--- src/rtl/if_stage_pipe.sv ---
// Instruction-fetch stage: PC register, combinational imem address, IF/ID pipeline
// register with freeze/flush/redirect handling, plus fetch and redirect counters.
module if_stage_pipe #(
    parameter int                  ADDR_W    = 32,
    parameter int                  INSTR_W   = 32,
    parameter logic [ADDR_W-1:0]   RESET_PC  = '0,
    parameter logic [INSTR_W-1:0]  NOP_INSTR = '0,
    parameter int                  RCNT_W    = 16
) (
    input  logic               clk,
    input  logic               rst,
    input  logic               freeze,
    input  logic               branch_taken,
    input  logic [ADDR_W-1:0]  branch_addr,
    input  logic               flush,
    output logic [ADDR_W-1:0]  imem_addr,
    input  logic [INSTR_W-1:0] imem_data,
    output logic [ADDR_W-1:0]  if_id_pc,
    output logic [INSTR_W-1:0] if_id_instr,
    output logic               if_id_valid,
    output logic [31:0]        fetch_count,
    output logic [RCNT_W-1:0]  redirect_count
);

    function automatic logic [RCNT_W-1:0] sat_inc(input logic [RCNT_W-1:0] v);
        if (&v) return v;
        return v + RCNT_W'(1);
    endfunction

    logic [ADDR_W-1:0] pc;
    logic [ADDR_W-1:0] pc_plus4;
    logic              squash;
    logic              capture;

    assign imem_addr = pc;
    assign pc_plus4  = pc + ADDR_W'(4);
    assign squash    = flush | branch_taken;
    assign capture   = !squash && !freeze;

    // Stage IF: program counter; a taken branch overrides a hazard freeze
    always_ff @(posedge clk or negedge rst) begin
        if (!rst) begin
            pc <= RESET_PC;
        end else if (branch_taken) begin
            pc <= {branch_addr[ADDR_W-1:2], 2'b00};
        end else if (!freeze) begin
            pc <= pc_plus4;
        end
    end

    // Stage IF/ID boundary: squash beats freeze, freeze holds, otherwise capture
    always_ff @(posedge clk or negedge rst) begin
        if (!rst) begin
            if_id_pc    <= '0;
            if_id_instr <= NOP_INSTR;
            if_id_valid <= 1'b0;
        end else if (squash) begin
            if_id_pc    <= '0;
            if_id_instr <= NOP_INSTR;
            if_id_valid <= 1'b0;
        end else if (capture) begin
            if_id_pc    <= pc_plus4;
            if_id_instr <= imem_data;
            if_id_valid <= 1'b1;
        end
    end

    // Performance counters: fetches wrap, redirects saturate
    always_ff @(posedge clk or negedge rst) begin
        if (!rst) begin
            fetch_count    <= '0;
            redirect_count <= '0;
        end else begin
            if (capture)      fetch_count    <= fetch_count + 32'd1;
            if (branch_taken) redirect_count <= sat_inc(redirect_count);
        end
    end

endmodule

--- config.mk ---
export PLATFORM = asap7
export DESIGN_NAME = if_stage_pipe
export DESIGN_NICKNAME = d
export VERILOG_FILES = /design/src/rtl/if_stage_pipe.sv
export SDC_FILE = /design/constraint.sdc
export NUM_CORES = 1
export LEC_CHECK = 0
export BUFFER_PORTS_ARGS = -buffer_cell BUFx2_ASAP7_75t_R
export CAP_MARGIN = 10
export CORE_ASPECT_RATIO = 0.9
export CORE_MARGIN = 0.75
export CORE_UTILIZATION = 45
export CORNER = BC
export CTS_CLUSTER_DIAMETER = 15
export DETAILED_ROUTE_END_ITERATION = 10
export PLACE_DENSITY = 0.78
export SYNTH_ARGS = -nofsm -noshare
export SYNTH_HDL_FRONTEND = slang
export SYNTH_SLANG_ARGS = --single-unit
--- constraint.sdc ---
# times in ps, capacitances in fF
create_clock -name clk -period 245 [get_ports clk]
set_clock_uncertainty 5 [all_clocks]
set_input_delay 24.5 -clock clk [delete_from_list [all_inputs] [get_ports clk]]
set_output_delay 24.5 -clock clk [all_outputs]
set_load 5 [all_outputs]
==> summary.md <==
| Metric | Value |
|---|---|
| Status | `finished clean` |
| Hold wc startpoint | `branch_addr[5]` |
| Congestion Overflow GR | `0` |
| Post-synthesis adder-cell area fraction | `0%` |
| Warnings, synthesis | `1` |
| Minimum clock period after layout | `240 ps` |
| Skew-Pair Late Insertion Delay | `62 ps` |
| CTS tree | `done` |
| I/O Buffers | `207` |
| Simple-Gate Fraction of Synth Area | `15.5%` |
| Synthesized area | `102 um^2` |
| Main combinational cell family by area after synthesis | `simple AND/OR/NAND/NOR gates` |
| Top post-synthesis cells by area | `DFFASRHQNx1 52%, AO32x1 6.9%, XNOR2x2 6.3%, INVx1 6.2%, OR3x1 3.1%` |
| Commonest non-fill, non-tap cell in the layout | `BUFx2` |
| Layout net count | `1305` |
| DP HPWL | `1720 um` |
| HP Class | `input pin to flop` |
| Post-synthesis xor/xnor area fraction | `8.11%` |
| Sw Ratio | `36.4%` |
| Net Switching | `0.859 mW` |
| Compound-Gate Fraction of Synth Area | `14.5%` |
| Setup TNS Final | `0 ps` |
| Synth cell types | `40` |
| CP Data Arrival Time | `282 ps` |
| Rows | `52` |
| FF-to-FF Start | `imem_addr[2]` |
| Crit Path Category | `flop to flop` |
| CP Max Fanout | `4` |
| Global-route wire length before repair | `4090 um` |
| Post-synth ARST share | `100%` |
| Relative slew margins | `56.4%` |
| Num CTS Buffers | `17` |
| Post-Synthesis Cells | `677` |
| DR iter-0 viols | `235` |
| Cell area after layout | `147 um^2` |
| Internal power component | `1.50 mW` |
| Largest net degree at the start of global routing | `63` |
| Register area | `53.5 um^2` |
| Die height | `15.8 um` |
| Remaining DRCs | `0` |
| GPL Wtd Cong | `0.565` |
| Crit end category | `flop` |
| H-tree lvl count | `4` |
| Worst EP required | `287 ps` |
| Setup crit start kind | `flop` |
| Flop2flop setup slack | `5 ps` |
| Final hold vios | `0` |
| FILL cells | `1105` |
| Die width | `17.4 um` |
| Syn avg cell area | `0.151 um^2` |
| Cell Area, Placed | `127 um^2` |
| Worst Hold End | `imem_addr[5]` |
| Cell depth of the worst hold path | `5` |
| TritonRoute pass-1 iters | `4` |
| GRT Overall Usage | `11.6%` |
| Ys flop type | `DFFASRHQNx1` |
| Power per Cell Area | `16100 nW/um^2` |
| Fin. max-slew vios | `0` |
| Setup violators final | `0` |
| Worst Max-Slew Pin Slew | `139 ps` |
| Peak supply drop | `0.00606 V` |
| Sequential Power Share | `33.4%` |
| Reg2reg path depth | `7` |
| Post-synthesis sequential element count | `141` |
| Area Growth Syn to Fin | `43.2%` |
| RSZ-0062 raised after global routing | `no` |
| Initial core utilization | `46.0%` |
| Max-cap violations | `0` |
| Clk network pwr share | `35.4%` |
| Vias in the first global route | `8219` |
| Maximum clock path buffer count | `2` |
| Avg WL per Cell | `1.93 um` |
| Period Utilization, post-route | `98.0%` |
| # IOs | `214` |
| CTS sink cnt | `141` |
| Cell leakage power | `75.3 nW` |
| Fraction of layout cells with a size suffix above 1 | `45.3%` |
| Worst hold margin | `4.52 ps` |
| Comb pwr share | `31.2%` |
| Clock Tree Root | `BUFx4` |
| Routed Antenna Nets | `0` |
| Vias/cell | `6.56` |
| Vias | `8872` |
| Most frequent cells in the layout | `390 x BUFx2, 145 x INVx1, 141 x DFFASRHQNx1, 141 x TIEHIx1, 61 x AO32x1` |
| Die area | `275 um^2` |
| Clock transition at the registers of the reported paths | `13 ps` |
| FMAX | `4160 MHz` |
| Yosys top cell by area | `DFFASRHQNx1` |
| Share of the synthesized area in the top cell type | `52.2%` |
| Core Region | `223 um^2` |
| Final WL | `2610 um` |
| Antenna diode count | `0` |
| Seq/Total Area, Yosys | `52.2%` |
| R2r endpoint | `imem_addr[12]` |
| Multi-input gate area | `39.1 um^2` |
worst max-delay path by stage:
stage | startpoint | to | slack, ps | cells past startpoint
after floorplan | imem_addr[2] | if_id_pc[20] | 7 | 8
after global placement | redirect_count[4] | redirect_count[2] | 5 | 5
after global routing | imem_addr[2] | imem_addr[12] | 0.05 | 7
final | imem_addr[2] | imem_addr[12] | 5 | 7
after detailed placement | redirect_count[4] | redirect_count[2] | 2 | 5
after CTS | redirect_count[4] | redirect_count[2] | 2 | 5
cell usage after synthesis (3+ instances only):
cell and number:
INVx1 145, DFFASRHQNx1 141, AO32x1 61, XNOR2x2 40, OR3x1 36, BUFx2 35
AND2x2 24, AO21x1 23, AND3x1 21, OAI21x1 20, OR4x1 19, NAND2x1 17
NOR2x1 13, OR5x1 12, XNOR2x1 9, OR2x2 8, AO221x1 7, OA21x2 5
AO22x1 3, BUFx3 3, BUFx6f 3, NOR3x1 3, OR3x4 3
repair_timing:
action / 4_1_cts / 5_1_grt
pin swaps: 1 / 3
resized for setup: 0 / 1
setup endpoints to repair: 1 / 4
setup buffers: 0 / 5
endpoints found under the hold margin: 106 / 1
hold buffers: 183 / 1
worst max-delay path: stages, from the launching register on:
cell	delay, ps
DFFASRHQNx1	44
OR5x1	44
BUFx3	20
OR3x4	36
OR3x2	30
OAI21x1	13
AO221x1	20
BUFx2	14
per-stage QoR:
step	utilization [%]	worst slack (ps)	instances	power, mW
after floorplan	-	6.71	820	1.25
after global placement	57.1	4.87	1132	1.46
after detailed placement	57.1	1.77	1132	1.47
after CTS	65.6	2.21	1347	2.36
after global routing	65.8	0.0452	1353	2.43
final	65.8	4.84	1353	2.36
registers in the layout, indices dropped and copies added (netlist names):
signal          cells
if_id_pc           30
if_id_valid         1
imem_addr          30
fetch_count        32
redirect_count     16
if_id_instr        32
cell families (layout without fill, tap and decap cells):
kind of cell,after synthesis,in the layout
AO/OA/AOI/OAI,130,130
XOR/XNOR,51,51
buffers and inverters,187,616
flip-flops,141,141
other,2,145
AND/OR/NAND/NOR,166,166
area by class of cell:
type | instances | area share, %
flip-flops and latches | 141 | 36.4
multi-input cells | 347 | 26.6
repair buffers | 439 | 22.5
inverters | 145 | 4.32
tie cells | 145 | 4.32
clock buffers | 18 | 2.41
well taps | 104 | 2.07
clock inverters | 14 | 1.32
power groups by stage:
stage                     Sequential, mW  Clock [mW]  Combinational [mW]
after floorplan                    0.815           0               0.439
after detailed placement           0.801           0               0.664
final                              0.787       0.835               0.735
after global placement             0.800           0               0.658
after global routing               0.793       0.874               0.762
after CTS                          0.787       0.847               0.729
routing by layer:
metal	vias to the layer above	wire (um)	track usage, %
M1	3239	-	-
M2	4809	902	26.3
M3	703	1280	23.4
M4	121	343	4.48
M5	0	89	2.58
M6	0	0	0
M7	-	0	0
(Power assumes the default switching activity.)
